File: config.mk
export PLATFORM = ihp-sg13g2
export DESIGN_NAME = mc_ctrl_fsm
export DESIGN_NICKNAME = d
export VERILOG_FILES = /design/src/rtl/mc_ctrl_pkg.sv /design/src/rtl/mc_ctrl_decode.sv /design/src/rtl/mc_ctrl_fsm.sv
export SDC_FILE = /design/constraint.sdc
export NUM_CORES = 1
export LEC_CHECK = 0
export BUFFER_PORTS_ARGS = -buffer_cell sg13g2_buf_2
export CORE_ASPECT_RATIO = 0.75
export CORE_MARGIN = 22
export CORE_UTILIZATION = 30
export CTS_CLUSTER_SIZE = 6
export DETAILED_ROUTE_END_ITERATION = 10
export SYNTH_ARGS = -nofsm -noshare
export SYNTH_HDL_FRONTEND = slang
export SYNTH_SLANG_ARGS = --single-unit
File: constraint.sdc
create_clock -name clk -period 1.5 [get_ports clk]
set_clock_uncertainty 0.2 [all_clocks]
set_input_delay 0.15 -clock clk [delete_from_list [all_inputs] [get_ports clk]]
set_output_delay 0.15 -clock clk [all_outputs]
set_load 0.1 [all_outputs]
File: src/rtl/mc_ctrl_pkg.sv
// Shared encodings for the multi-cycle MIPS-subset control FSM and its datapath muxes.
package mc_ctrl_pkg;

  typedef enum logic [2:0] {
    ST_FETCH  = 3'd0,
    ST_DECODE = 3'd1,
    ST_EXEC   = 3'd2,
    ST_MEM    = 3'd3,
    ST_WB     = 3'd4
  } state_e;

  localparam logic [5:0] OP_RTYPE = 6'h00;
  localparam logic [5:0] OP_J     = 6'h02;
  localparam logic [5:0] OP_JAL   = 6'h03;
  localparam logic [5:0] OP_BEQ   = 6'h04;
  localparam logic [5:0] OP_ORI   = 6'h0D;
  localparam logic [5:0] OP_LUI   = 6'h0F;
  localparam logic [5:0] OP_LW    = 6'h23;
  localparam logic [5:0] OP_SW    = 6'h2B;

  localparam logic [5:0] FN_JR    = 6'h08;
  localparam logic [5:0] FN_ADDU  = 6'h21;
  localparam logic [5:0] FN_SUBU  = 6'h23;

  localparam logic [1:0] M2R_ALU  = 2'd0;
  localparam logic [1:0] M2R_MEM  = 2'd1;
  localparam logic [1:0] M2R_PC4  = 2'd2;

  localparam logic [1:0] RD_RT    = 2'd0;
  localparam logic [1:0] RD_RD    = 2'd1;
  localparam logic [1:0] RD_RA    = 2'd2;

  localparam logic [1:0] PC_SEQ    = 2'd0;
  localparam logic [1:0] PC_BRANCH = 2'd1;
  localparam logic [1:0] PC_JUMP   = 2'd2;
  localparam logic [1:0] PC_REG    = 2'd3;

  localparam logic [1:0] EXT_ZERO  = 2'd0;
  localparam logic [1:0] EXT_SIGN  = 2'd1;
  localparam logic [1:0] EXT_UPPER = 2'd2;

  localparam logic [2:0] ALU_ADD    = 3'd0;
  localparam logic [2:0] ALU_SUB    = 3'd1;
  localparam logic [2:0] ALU_OR     = 3'd2;
  localparam logic [2:0] ALU_PASS_B = 3'd3;

  typedef enum logic [3:0] {
    CLS_NOP  = 4'd0,
    CLS_ADDU = 4'd1,
    CLS_SUBU = 4'd2,
    CLS_JR   = 4'd3,
    CLS_ORI  = 4'd4,
    CLS_LUI  = 4'd5,
    CLS_LW   = 4'd6,
    CLS_SW   = 4'd7,
    CLS_BEQ  = 4'd8,
    CLS_J    = 4'd9,
    CLS_JAL  = 4'd10
  } cls_e;

endpackage

File: src/rtl/mc_ctrl_decode.sv
// Combinational opcode/funct classifier; anything outside the subset is flagged illegal.
module mc_ctrl_decode
  import mc_ctrl_pkg::*;
(
  input  logic [5:0] opcode,
  input  logic [5:0] funct,
  output cls_e       cls,
  output logic       illegal
);

  // Map the instruction to its class; unknown encodings report NOP plus illegal
  always_comb begin
    cls     = CLS_NOP;
    illegal = 1'b0;
    case (opcode)
      OP_RTYPE: begin
        case (funct)
          FN_ADDU: cls     = CLS_ADDU;
          FN_SUBU: cls     = CLS_SUBU;
          FN_JR:   cls     = CLS_JR;
          default: illegal = 1'b1;
        endcase
      end
      OP_ORI:  cls     = CLS_ORI;
      OP_LUI:  cls     = CLS_LUI;
      OP_LW:   cls     = CLS_LW;
      OP_SW:   cls     = CLS_SW;
      OP_BEQ:  cls     = CLS_BEQ;
      OP_J:    cls     = CLS_J;
      OP_JAL:  cls     = CLS_JAL;
      default: illegal = 1'b1;
    endcase
  end

endmodule

File: src/rtl/mc_ctrl_fsm.sv
// Multi-cycle control FSM: FETCH/DECODE/EXEC/MEM/WB over a shared datapath.
// Optional performance counters (cyc_cnt, instr_cnt) are built when MC_CTRL_PERF_EN is defined.
module mc_ctrl_fsm
  import mc_ctrl_pkg::*;
#(
  parameter int unsigned TIMEOUT = 16,
  parameter int unsigned CNT_W   = 32
) (
  input  logic       clk,
  input  logic       reset_n,
  input  logic [5:0] opcode,
  input  logic [5:0] funct,
  input  logic       zero,
  input  logic       imem_ack,
  input  logic       dmem_ack,
  output logic       imem_req,
  output logic       dmem_req,
  output logic       ir_write,
  output logic       pc_write,
  output logic       reg_write,
  output logic       mem_write,
  output logic [1:0] mem_to_reg,
  output logic       alu_src,
  output logic [1:0] reg_dst,
  output logic [1:0] pc_src,
  output logic [1:0] ext_op,
  output logic [2:0] alu_op,
  output logic       illegal,
  output logic       bus_err
`ifdef MC_CTRL_PERF_EN
  ,
  output logic [CNT_W-1:0] cyc_cnt,
  output logic [CNT_W-1:0] instr_cnt
`endif
);

  localparam int unsigned WAIT_W    = (TIMEOUT > 2) ? $clog2(TIMEOUT) : 1;
  localparam int unsigned WAIT_LAST = (TIMEOUT > 0) ? TIMEOUT - 1 : 0;

  if (CNT_W == 0) begin : g_cnt_w_chk
    $error("CNT_W must be at least 1");
  end

  state_e            state, state_n;
  cls_e              cls_q, cls_n, dec_cls;
  logic              dec_illegal;
  logic [WAIT_W-1:0] wait_cnt, wait_n;
  logic              expire;

  mc_ctrl_decode u_decode (
    .opcode  (opcode),
    .funct   (funct),
    .cls     (dec_cls),
    .illegal (dec_illegal)
  );

  // Last permitted wait cycle without an ack; an ack in this cycle still wins
  assign expire = (TIMEOUT != 0) && (wait_cnt == WAIT_W'(WAIT_LAST));

  // State, latched instruction class and memory wait counter
  always_ff @(posedge clk or negedge reset_n) begin
    if (!reset_n) begin
      state    <= ST_FETCH;
      cls_q    <= CLS_NOP;
      wait_cnt <= '0;
    end else begin
      state    <= state_n;
      cls_q    <= cls_n;
      wait_cnt <= wait_n;
    end
  end

  // Next state and control outputs; outputs are forced low while reset is asserted
  always_comb begin
    state_n    = state;
    cls_n      = cls_q;
    wait_n     = '0;
    imem_req   = 1'b0;
    dmem_req   = 1'b0;
    ir_write   = 1'b0;
    pc_write   = 1'b0;
    reg_write  = 1'b0;
    mem_write  = 1'b0;
    mem_to_reg = M2R_ALU;
    alu_src    = 1'b0;
    reg_dst    = RD_RT;
    pc_src     = PC_SEQ;
    ext_op     = EXT_ZERO;
    alu_op     = ALU_ADD;
    illegal    = 1'b0;
    bus_err    = 1'b0;
    if (reset_n) begin
      case (state)
        ST_FETCH: begin
          imem_req = 1'b1;
          if (imem_ack) begin
            ir_write = 1'b1;
            pc_write = 1'b1;
            pc_src   = PC_SEQ;
            state_n  = ST_DECODE;
          end else if (expire) begin
            bus_err = 1'b1;
          end else begin
            wait_n = wait_cnt + WAIT_W'(1);
          end
        end
        ST_DECODE: begin
          cls_n = dec_cls;
          if (dec_illegal) begin
            illegal = 1'b1;
            state_n = ST_FETCH;
          end else begin
            case (dec_cls)
              CLS_J: begin
                pc_write = 1'b1;
                pc_src   = PC_JUMP;
                state_n  = ST_FETCH;
              end
              CLS_JAL: begin
                pc_write = 1'b1;
                pc_src   = PC_JUMP;
                state_n  = ST_WB;
              end
              CLS_JR: begin
                pc_write = 1'b1;
                pc_src   = PC_REG;
                state_n  = ST_FETCH;
              end
              default: state_n = ST_EXEC;
            endcase
          end
        end
        ST_EXEC: begin
          case (cls_q)
            CLS_BEQ: begin
              pc_write = zero;
              pc_src   = PC_BRANCH;
              state_n  = ST_FETCH;
            end
            CLS_LW, CLS_SW: state_n = ST_MEM;
            default:        state_n = ST_WB;
          endcase
        end
        ST_MEM: begin
          dmem_req  = 1'b1;
          mem_write = (cls_q == CLS_SW);
          if (dmem_ack) begin
            state_n = (cls_q == CLS_SW) ? ST_FETCH : ST_WB;
          end else if (expire) begin
            bus_err = 1'b1;
            state_n = ST_FETCH;
          end else begin
            wait_n = wait_cnt + WAIT_W'(1);
          end
        end
        ST_WB: begin
          reg_write = 1'b1;
          case (cls_q)
            CLS_ADDU, CLS_SUBU: begin
              reg_dst    = RD_RD;
              mem_to_reg = M2R_ALU;
            end
            CLS_LW: begin
              reg_dst    = RD_RT;
              mem_to_reg = M2R_MEM;
            end
            CLS_JAL: begin
              reg_dst    = RD_RA;
              mem_to_reg = M2R_PC4;
            end
            default: begin
              reg_dst    = RD_RT;
              mem_to_reg = M2R_ALU;
            end
          endcase
          state_n = ST_FETCH;
        end
        default: state_n = ST_FETCH;
      endcase

      // ALU selects follow the latched class from EXEC through WB so datapath sources stay put
      if (state == ST_EXEC || state == ST_MEM || state == ST_WB) begin
        case (cls_q)
          CLS_ADDU: alu_op = ALU_ADD;
          CLS_SUBU, CLS_BEQ: alu_op = ALU_SUB;
          CLS_ORI: begin
            alu_src = 1'b1;
            ext_op  = EXT_ZERO;
            alu_op  = ALU_OR;
          end
          CLS_LUI: begin
            alu_src = 1'b1;
            ext_op  = EXT_UPPER;
            alu_op  = ALU_PASS_B;
          end
          CLS_LW, CLS_SW: begin
            alu_src = 1'b1;
            ext_op  = EXT_SIGN;
            alu_op  = ALU_ADD;
          end
          default: ;
        endcase
      end
    end
  end

`ifdef MC_CTRL_PERF_EN
  logic instr_done;

  // A return to FETCH from a later state retires an instruction unless it was an abort
  assign instr_done = reset_n && (state != ST_FETCH) && (state_n == ST_FETCH) && !illegal && !bus_err;

  // Free-running cycle counter and retired-instruction counter, both wrapping
  always_ff @(posedge clk or negedge reset_n) begin
    if (!reset_n) begin
      cyc_cnt   <= '0;
      instr_cnt <= '0;
    end else begin
      cyc_cnt <= cyc_cnt + CNT_W'(1);
      if (instr_done) instr_cnt <= instr_cnt + CNT_W'(1);
    end
  end
`endif

endmodule

Word level (Yosys, flattened, before mapping)
Index checks and enable logic that the tools add are counted.
{"block": "word_totals", "register_bits": 11, "latch_bits": 0, "mem_bits_rw": 0, "romBits": 0, "inputBits": 17, "out_inout_bits": 20, "word_cells": 108, "mem_count": 0}
{"block": "op_classes", "n_addsub": 1, "multipliers": 0, "n_div": 0, "n_lt_le_gt_ge": 0, "n_eq_ne": 28, "shift": 0, "n_mux": 61, "n_bitwise": 0, "n_reduce_logical": 15}
{"op": "4-bit one-hot mux with 8 select lines", "count": 1}
{"op": "1-bit 2-to-1 mux", "count": 27}
{"op": "6-bit == test (second input constant)", "count": 4}
{"op": "4-bit == test (second input constant)", "count": 5}
{"op": "2-bit 2-to-1 mux", "count": 10}
{"op": "2-bit one-hot mux with 2 select lines", "count": 5}
{"op": "6-bit by 4-bit == test with 1-bit output (second input constant)", "count": 3}
{"op": "4-bit by 3-bit == test with 1-bit output (second input constant)", "count": 4}
{"op": "4-bit 2-to-1 mux", "count": 4}
{"op": "3-bit 2-to-1 mux", "count": 5}
{"op": "6-bit by 2-bit == test with 1-bit output (second input constant)", "count": 2}
{"op": "2-bit one-hot mux with 3 select lines", "count": 2}
{"op": "3-bit one-hot mux with 2 select lines", "count": 2}
{"op": "3-bit one-hot mux with 4 select lines", "count": 1}
{"op": "2-bit OR reduction", "count": 5}
{"op": "4-bit by 2-bit == test with 1-bit output (second input constant)", "count": 2}
{"op": "4-bit one-hot mux with 2 select lines", "count": 1}
{"op": "7-bit OR reduction", "count": 1}
{"op": "3-bit by 2-bit == test with 1-bit output (second input constant)", "count": 2}
{"op": "6-bit by 3-bit == test with 1-bit output (second input constant)", "count": 1}
{"op": "6-bit zero test", "count": 1}
{"op": "3-bit OR reduction", "count": 2}
{"op": "4-bit by 1-bit adder with 4-bit output (second input constant)", "count": 1}
{"op": "4-bit by 1-bit == test with 1-bit output (second input constant)", "count": 1}
{"op": "11 further kinds", "count": 13}

Depth between registers and ports, before layout
Gate-level depths: netlist of run 1.
{"block": "logic_depth", "depth_word": 9, "depth_mapped": 6, "ltp_nobuf": 5}

Modules after synthesis
A second synthesis of run 1 with hierarchy kept.
{"block": "unflattened", "hier_cells": 138, "hier_area_um2": 1790.7}
{"module": "mc_ctrl_fsm", "instances": 1, "cells_per_inst": 111, "area_each_um2": 1518.6}
{"module": "mc_ctrl_decode", "instances": 1, "cells_per_inst": 27, "area_each_um2": 272.1}

Worst setup path after synthesis of run 1
OpenSTA, ideal clock, no wires.
{"block": "synth_path", "path_kind": "reg2out", "from": "register state[2]", "to": "output reg_dst[1]", "arrival_ns": 2.383, "t_required_ns": 1.150, "setup_slack_ns": -1.233, "stages_incl_launch_ff": 6, "n_path_buf": 1, "path_cell_list": "dfrbpq_1 -> inv_1 -> nor3_1 -> nand2_1 -> nor4_1 -> buf_1"}
{"block": "synth_between", "elab_chain_cells": 3}
{"element": "from (decl)", "line_no": "mc_ctrl_fsm.sv:44", "rtl": "state_e state, state_n;"}
{"element": "from (signal assigned)", "line_no": "mc_ctrl_fsm.sv:67", "rtl": "state <= state_n;"}
{"element": "3-bit == test", "line_no": "mc_ctrl_fsm.sv:93", "rtl": "case (state)"}
{"element": "2-bit 2-to-1 mux", "line_no": "mc_ctrl_fsm.sv:93"}
{"element": "2-bit 2-to-1 mux", "line_no": "mc_ctrl_fsm.sv:92", "rtl": "if (reset_n) begin"}
{"element": "to (decl)", "line_no": "mc_ctrl_fsm.sv:24", "rtl": "output logic [1:0] reg_dst,"}
No other way between the ends.

Final worst setup path of run 1
{"block": "layout_path", "from": "input opcode[5]", "to": "output pc_write"}
{"block": "layout_between", "elab_chain_cells": 8, "word_cells_on_any_way": 19}
{"element": "from (decl)", "line_no": "mc_ctrl_fsm.sv:11", "rtl": "input logic [5:0] opcode,"}
{"element": "6-bit by 2-bit == test with 1-bit output (tied with other cells)", "line_no": "mc_ctrl_decode.sv:15", "rtl": "case (opcode)"}
{"element": "4-bit one-hot mux with 8 select lines", "line_no": "mc_ctrl_decode.sv:15"}
{"element": "4-bit by 2-bit == test with 1-bit output / 4-bit == test (equally long branches)", "line_no": "mc_ctrl_fsm.sv:113", "rtl": "case (dec_cls)"}
{"element": "3-bit OR reduction (no line)"}
{"element": "1-bit 2-to-1 mux", "line_no": "mc_ctrl_fsm.sv:113"}
{"element": "1-bit 2-to-1 mux (*)", "line_no": "mc_ctrl_fsm.sv:109", "rtl": "if (dec_illegal) begin"}
{"element": "1-bit one-hot mux with 3 select lines (*)", "line_no": "mc_ctrl_fsm.sv:93"}
{"element": "1-bit 2-to-1 mux (*)", "line_no": "mc_ctrl_fsm.sv:92"}
{"element": "to (decl)", "line_no": "mc_ctrl_fsm.sv:19", "rtl": "output logic pc_write,"}
Every way passes the cells marked *; elsewhere a longest branch is shown, timed or not.

==> results.md, run 1 <==
* Power per cell area at about 420 nW/um^2
* YS warnings at 1
* Initial Util at 0.3145
* Root buf cell: buf_4
* Row cnt at 17
* Avg Inst Size Synth at 13.10 um^2
* Dominant synthesized flop cell: dfrbpq_1
* Period Utilization, post-route at 0.9528
* Synth top area share at 0.3003
* Clock period minus worst slack at 1.429 ns
* Crit end category: output pin
* Reg clk slew, reported paths at 0.04 ns
* Die W at 133.3 um
* Worst-Margin Slew at 0.2231 ns
* Initial antenna violation count at 0
* Setup WS post-layout at 0.07081 ns
* CP max FO at 7
* Inserted Diodes at 0
* WP data required at 1.15 ns
* Mapped Cells at 137
* Outcome: complete, no violations
* CTS Buf Count at 3
* Count leader, synth: nor2_1
* H-Tree Depth at 1
* Max Slew Vio Count at 0
* Kind of critical path: input pin to output pin
* Post-route ant nets at 0
* Nets at 212
* Static Leak at 205.7 nW
* Largest area contributor in the netlist: dfrbpq_1
* Port-buffer cells at 35
* Distinct cells, synth at 34
* Area grow syn2layout at 53.99%
* Vias in the first global route at 1153
* Syn nets at between 150 and 200
* Tapcell Cnt at 0
* Top post-synthesis cells by count: nor2_1, o21ai_1, dfrbpq_1
* Crit start category: input pin
* Tightest Hold Check Type: input pin to async pin
* Final Hold Viols at 0
* Top cells by area, synth: dfrbpq_1, o21ai_1, nor2_1
* Gpl congestion at 0.5136
* First-pass GRT wire length at around 6.7 mm
* Clock buffer depth at 2
* Largest net degree at the start of global routing at 9
* Max Clk Rate at 699.7 MHz
* Core area at 5706 um^2
* Share of cells above drive strength 1 at 0.3454
* Max-fanout violation count at 0
* Register bit count reported by yosys at 11
* Die Height at 111.0 um
* RSZ-0062 raised after global routing: true
* # setup viols final at 0
* Die area at 14790 um^2
* DRT iter0 DRCs at between 40 and 50
* Post-synthesis sequential area ratio at 0.3003
* Skew-Pair Late Insertion Delay at 0.17 ns
* Clock tree sinks at 11
* Grt total ovfl at 0
* WP data arrival at roughly 1.1 ns
* Worst hold margin at 0.02381 ns
* Routed len/inst at 22.23 um
* I/O pin count at 37
* Placement Setup Slack at 0.01896 ns
* Post-DP HPWL at roughly 3.6 mm
* Syn Std Cell Area at 1794 um^2
* CTS tree: built
* Post-Route WL at 4.312 mm
* Via count at 1105
* Cts-stage hold buffer count at 0
* All-layer global routing usage at 0.03899
* Drt pass-1 iters at 4
* Slew HR at 0.9110
* Max Cap Viol at 0
* Drc violations at 0
* VDD IR max at 0.003697 V
* Vias per Instance at 5.696
## layer usage
layer	vias up	wire, um	GRT usage
Metal5	-	0	0
Metal3	10	1938	0.06473
Metal2	499	2344	0.09488
Metal4	0	29	0
Metal1	596	-	-
## through the flow
stage / TNS (ns) / utilization / instances / area [um^2] / total power [mW]
global route: -0.03076 / 0.4843 / 194 / 2763 / 1.221
global placement: 0 / 0.4442 / 180 / 2535 / 0.9901
floorplan: -0.9872 / - / 137 / 1880 / 0.8751
CTS: -0.02430 / 0.4556 / 184 / 2600 / 1.133
finish: 0 / 0.4843 / 194 / 2763 / 1.161
detailed placement: 0 / 0.4442 / 180 / 2535 / 0.9954
## cells in the final DEF, fill, tap and decap left out, types with 3 or more instances in the layout
| master | count |
|---|---|
| buf_2 | 22 |
| buf_1 | 19 |
| o21ai_1 | 14 |
| nor2_1 | 12 |
| inv_1 | 8 |
| dfrbpq_1 | 8 |
| buf_16 | 8 |
| nand2_1 | 7 |
| nor2_2 | 7 |
| nor2b_1 | 6 |
| a21oi_1 | 6 |
| mux2_1 | 6 |
| buf_4 | 6 |
| buf_8 | 6 |
| nand2b_1 | 5 |
| nand3_1 | 5 |
| nand3b_1 | 4 |
| nor3_1 | 4 |
| nor4_2 | 4 |
| nor3_2 | 3 |
| nand2_2 | 3 |
| xnor2_1 | 3 |
| and2_1 | 3 |
| dfrbpq_2 | 3 |
## final cells by class
| class | count | area, um^2 |
|---|---|---|
| tie | 1 | 7.258 |
| clock buffer | 3 | 43.55 |
| multi-input combinational | 112 | 1228 |
| fill | 352 | 2943 |
| inverter | 8 | 48.99 |
| sequential | 11 | 544.3 |
| timing repair buffer | 58 | 885.4 |
| clock inverter | 1 | 5.443 |
## logic make-up after synthesis
logic type      share of synthesized area
compound gates                     0.1294
xor+xnor                          0.04045
buf+inv                           0.05865
flops                              0.3003
mux                               0.06067
other cells                      0.004045
simple gates                       0.4065
## power by group
group	switching [mW]	internal [mW]	total, mW
clock	0.0605	0.0754	0.136
sequential	0.0486	0.474	0.523
combinational	0.295	0.207	0.502
## state kept, by name, indices dropped and copies added, names as in the netlist
| register | count |
|---|---|
| cls_q | 4 |
| wait_cnt | 4 |
| state | 3 |
## worst max-delay path, stage by stage
cell,delay [ns]
buf_8,0.07
nor4_2,0.15
and3_1,0.17
o21ai_1,0.09
o21ai_1,0.16
a21o_1,0.19
buf_16,0.11
## path summary, 6_finish.rpt
kind,slack (ns),from,cells past startpoint,endpoint
hold / removal,0.02,reset_n,1,wait_cnt[1]$_DFF_PN0_
hold reg to reg,0.12,wait_cnt[0]$_DFF_PN0_,1,wait_cnt[0]$_DFF_PN0_
min in group clk,0.09,opcode[4],4,cls_q[3]$_DFFE_PN0P_
setup reg to reg,0.25,cls_q[3]$_DFFE_PN0P_,7,state[2]$_DFFE_PN0P_
setup / recovery,0.07,opcode[5],7,pc_write
max in group asynchronous,0.73,reset_n,3,wait_cnt[3]$_DFF_PN0_
## repair_timing
item | 4_1_cts | 5_1_grt
hold endpoints to repair | 0 | 0
endpoints found under the setup margin | 3 | 14
pin swaps | 2 | 9
gates resized for setup | 3 | 15
setup buffers | 0 | 10
No activity file was read; power rests on OpenSTA's default activity.
==> run 2: changes to the inputs <==
Settings changed: RECOVER_POWER set to 50.
==> results.md, run 2 (synthesized netlist as in run 1, its figures left out) <==
* Die W at ~130 um
* Die Height at 111.0 um
* RSZ-0062 raised after global routing: true
* Max Slew Vio Count at 0
* All-layer global routing usage at 0.03899
* Vias in the first global route at 1153
* Max Cap Viol at 0
* I/O pin count at 37
* Initial Util at 0.3145
* Slowest cell on the critical path: a21o_1
* Reg clk slew, reported paths at 0.04 ns
* WP data required at approximately 1.2 ns
* Initial antenna violation count at 0
* Core area at 5706 um^2
* Tightest Hold Check Type: input pin to async pin
* Slew HR at 0.9110
* Outcome: complete, no violations
* Via count at 1104
* First-pass GRT wire length at 6.674 mm
* Worst-Margin Slew at 0.2231 ns
* Area grow syn2layout at 53.79%
* Clock tree sinks at 11
* Cts-stage hold buffer count at 0
* Layout fillers at between 300 and 400
* Routed len/inst at 22.26 um
* Nets at 212
* Post-route ant nets at 0
* WP data arrival at 1.08 ns
* Commonest non-fill, non-tap cell in the layout: buf_2
* Crit end category: output pin
* Drc violations at 0
* Flip-flop and latch area at 544.3 um^2
* # setup viols final at 0
* Skew-Pair Late Insertion Delay at 0.17 ns
* Kind of critical path: input pin to output pin
* Inst Count DP at 180
* CTS tree: built
* Final Hold Viols at 0
* Crit-path most repeated cell: o21ai_1
* Placed Area at 2535 um^2
* Tapcell Cnt at 0
* Post-route Metal2 wirelength at around 2.4 mm
* Multi-input logic area at 1225 um^2
* Setup WS post-layout at 0.07134 ns
* Buf+Inv Stages, Crit Path at 2
* Period Utilization, post-route at 0.9524
* Port-buffer cells at 35
* CTS Buf Count at 3
* CP max FO at 7
* Grt total ovfl at 0
* Clock period minus worst slack at 1.429 ns
* Largest net degree at the start of global routing at 9
* Static Leak at 205.6 nW
* DR WL Metal3 at 1.942 mm
* Gpl congestion at 0.5136
* Root buf cell: buf_4
* Max Clk Rate at 700.0 MHz
* Largest delay share family, worst path: compound AO/OA/AOI/OAI gates
* Inserted Diodes at 0
* H-Tree Depth at 1
* Row cnt at 17
* Crit start category: input pin
* Vias per Instance at 5.691
* Max-fanout violation count at 0
* Layout Cells excl Fill at slightly below 200
* Clock buffer depth at 2
* Largest regs: cls_q x4, wait_cnt x4, state x3
* Post-route design area at ~2800 um^2
* CP Cell Sequence: buf_8, nor4_2, and3_1, o21ai_1, o21ai_1, a21o_1, buf_16
* DRT iter0 DRCs at 43
* Post-DP HPWL at approximately 3.6 mm
* Power per cell area at 419.9 nW/um^2
* Die area at 14790 um^2
* Most frequent cells in the layout: buf_2, buf_1, o21ai_1, nor2_1
* Drt pass-1 iters at 4
* Post-Route WL at between 4 and 5 mm
* VDD IR max at 0.003697 V
* Slowest stage delay, CP at 0.19 ns
* Wire length on Metal4 at 20 um
* Share of cells above drive strength 1 at 0.3402
* Placement Setup Slack at 0.01896 ns
==> run 2: per-layer routing <==
layer	part of all wire	GRT usage
Metal2	0.55	0.09488
Metal3	0.45	0.06473
Metal4	0.0046	0
Metal5	0	0
==> run 2: final timing paths <==
| kind | from | slack, ns | endpoint | cells after the start |
|---|---|---|---|---|
| worst max-delay path | opcode[5] | 0.07 | pc_write | 7 |
| min in group clk | opcode[4] | 0.09 | cls_q[3]$_DFFE_PN0P_ | 4 |
| worst min register to register | wait_cnt[0]$_DFF_PN0_ | 0.12 | wait_cnt[0]$_DFF_PN0_ | 1 |
| worst min-delay path | reset_n | 0.02 | wait_cnt[1]$_DFF_PN0_ | 1 |
| max in group asynchronous | reset_n | 0.73 | wait_cnt[3]$_DFF_PN0_ | 3 |
| worst max register to register | state[0]$_DFFE_PN0P_ | 0.23 | cls_q[1]$_DFFE_PN0P_ | 5 |
==> run 2: stage by stage <==
stage	hold slack [ns]	util	TNS, ns	total power, mW
after CTS	0.02089	0.4556	-0.02430	1.133
after global placement	0.1015	0.4442	0	0.9901
final	0.02379	0.4836	0	1.159
after detailed placement	0.1018	0.4442	0	0.9954
after floorplan	0.04701	-	-0.9872	0.8751
after global routing	0.02575	0.4836	-0.06010	1.219
==> run 2: final cells by class <==
type / instances / share of cell area
flip-flops and latches: 11 / 0.1972
repair buffers: 58 / 0.3208
clock inverters: 1 / 0.001972
clock buffers: 3 / 0.01578
multi-input cells: 112 / 0.4438
inverters: 8 / 0.01775
tie cells: 1 / 0.002630
==> run 2: what timing repair did <==
item | in CTS | in global routing
endpoints found under the setup margin | 3 | 14
pin swaps | 2 | 9
setup buffers | 0 | 10
gates resized for setup | 3 | 15
==> run 2: power by group <==
| group | switching [mW] | internal, mW |
|---|---|---|
| combinational | 0.294 | 0.206 |
| clock | 0.0605 | 0.0754 |
| sequential | 0.0482 | 0.474 |
| total | 0.403 | 0.756 |
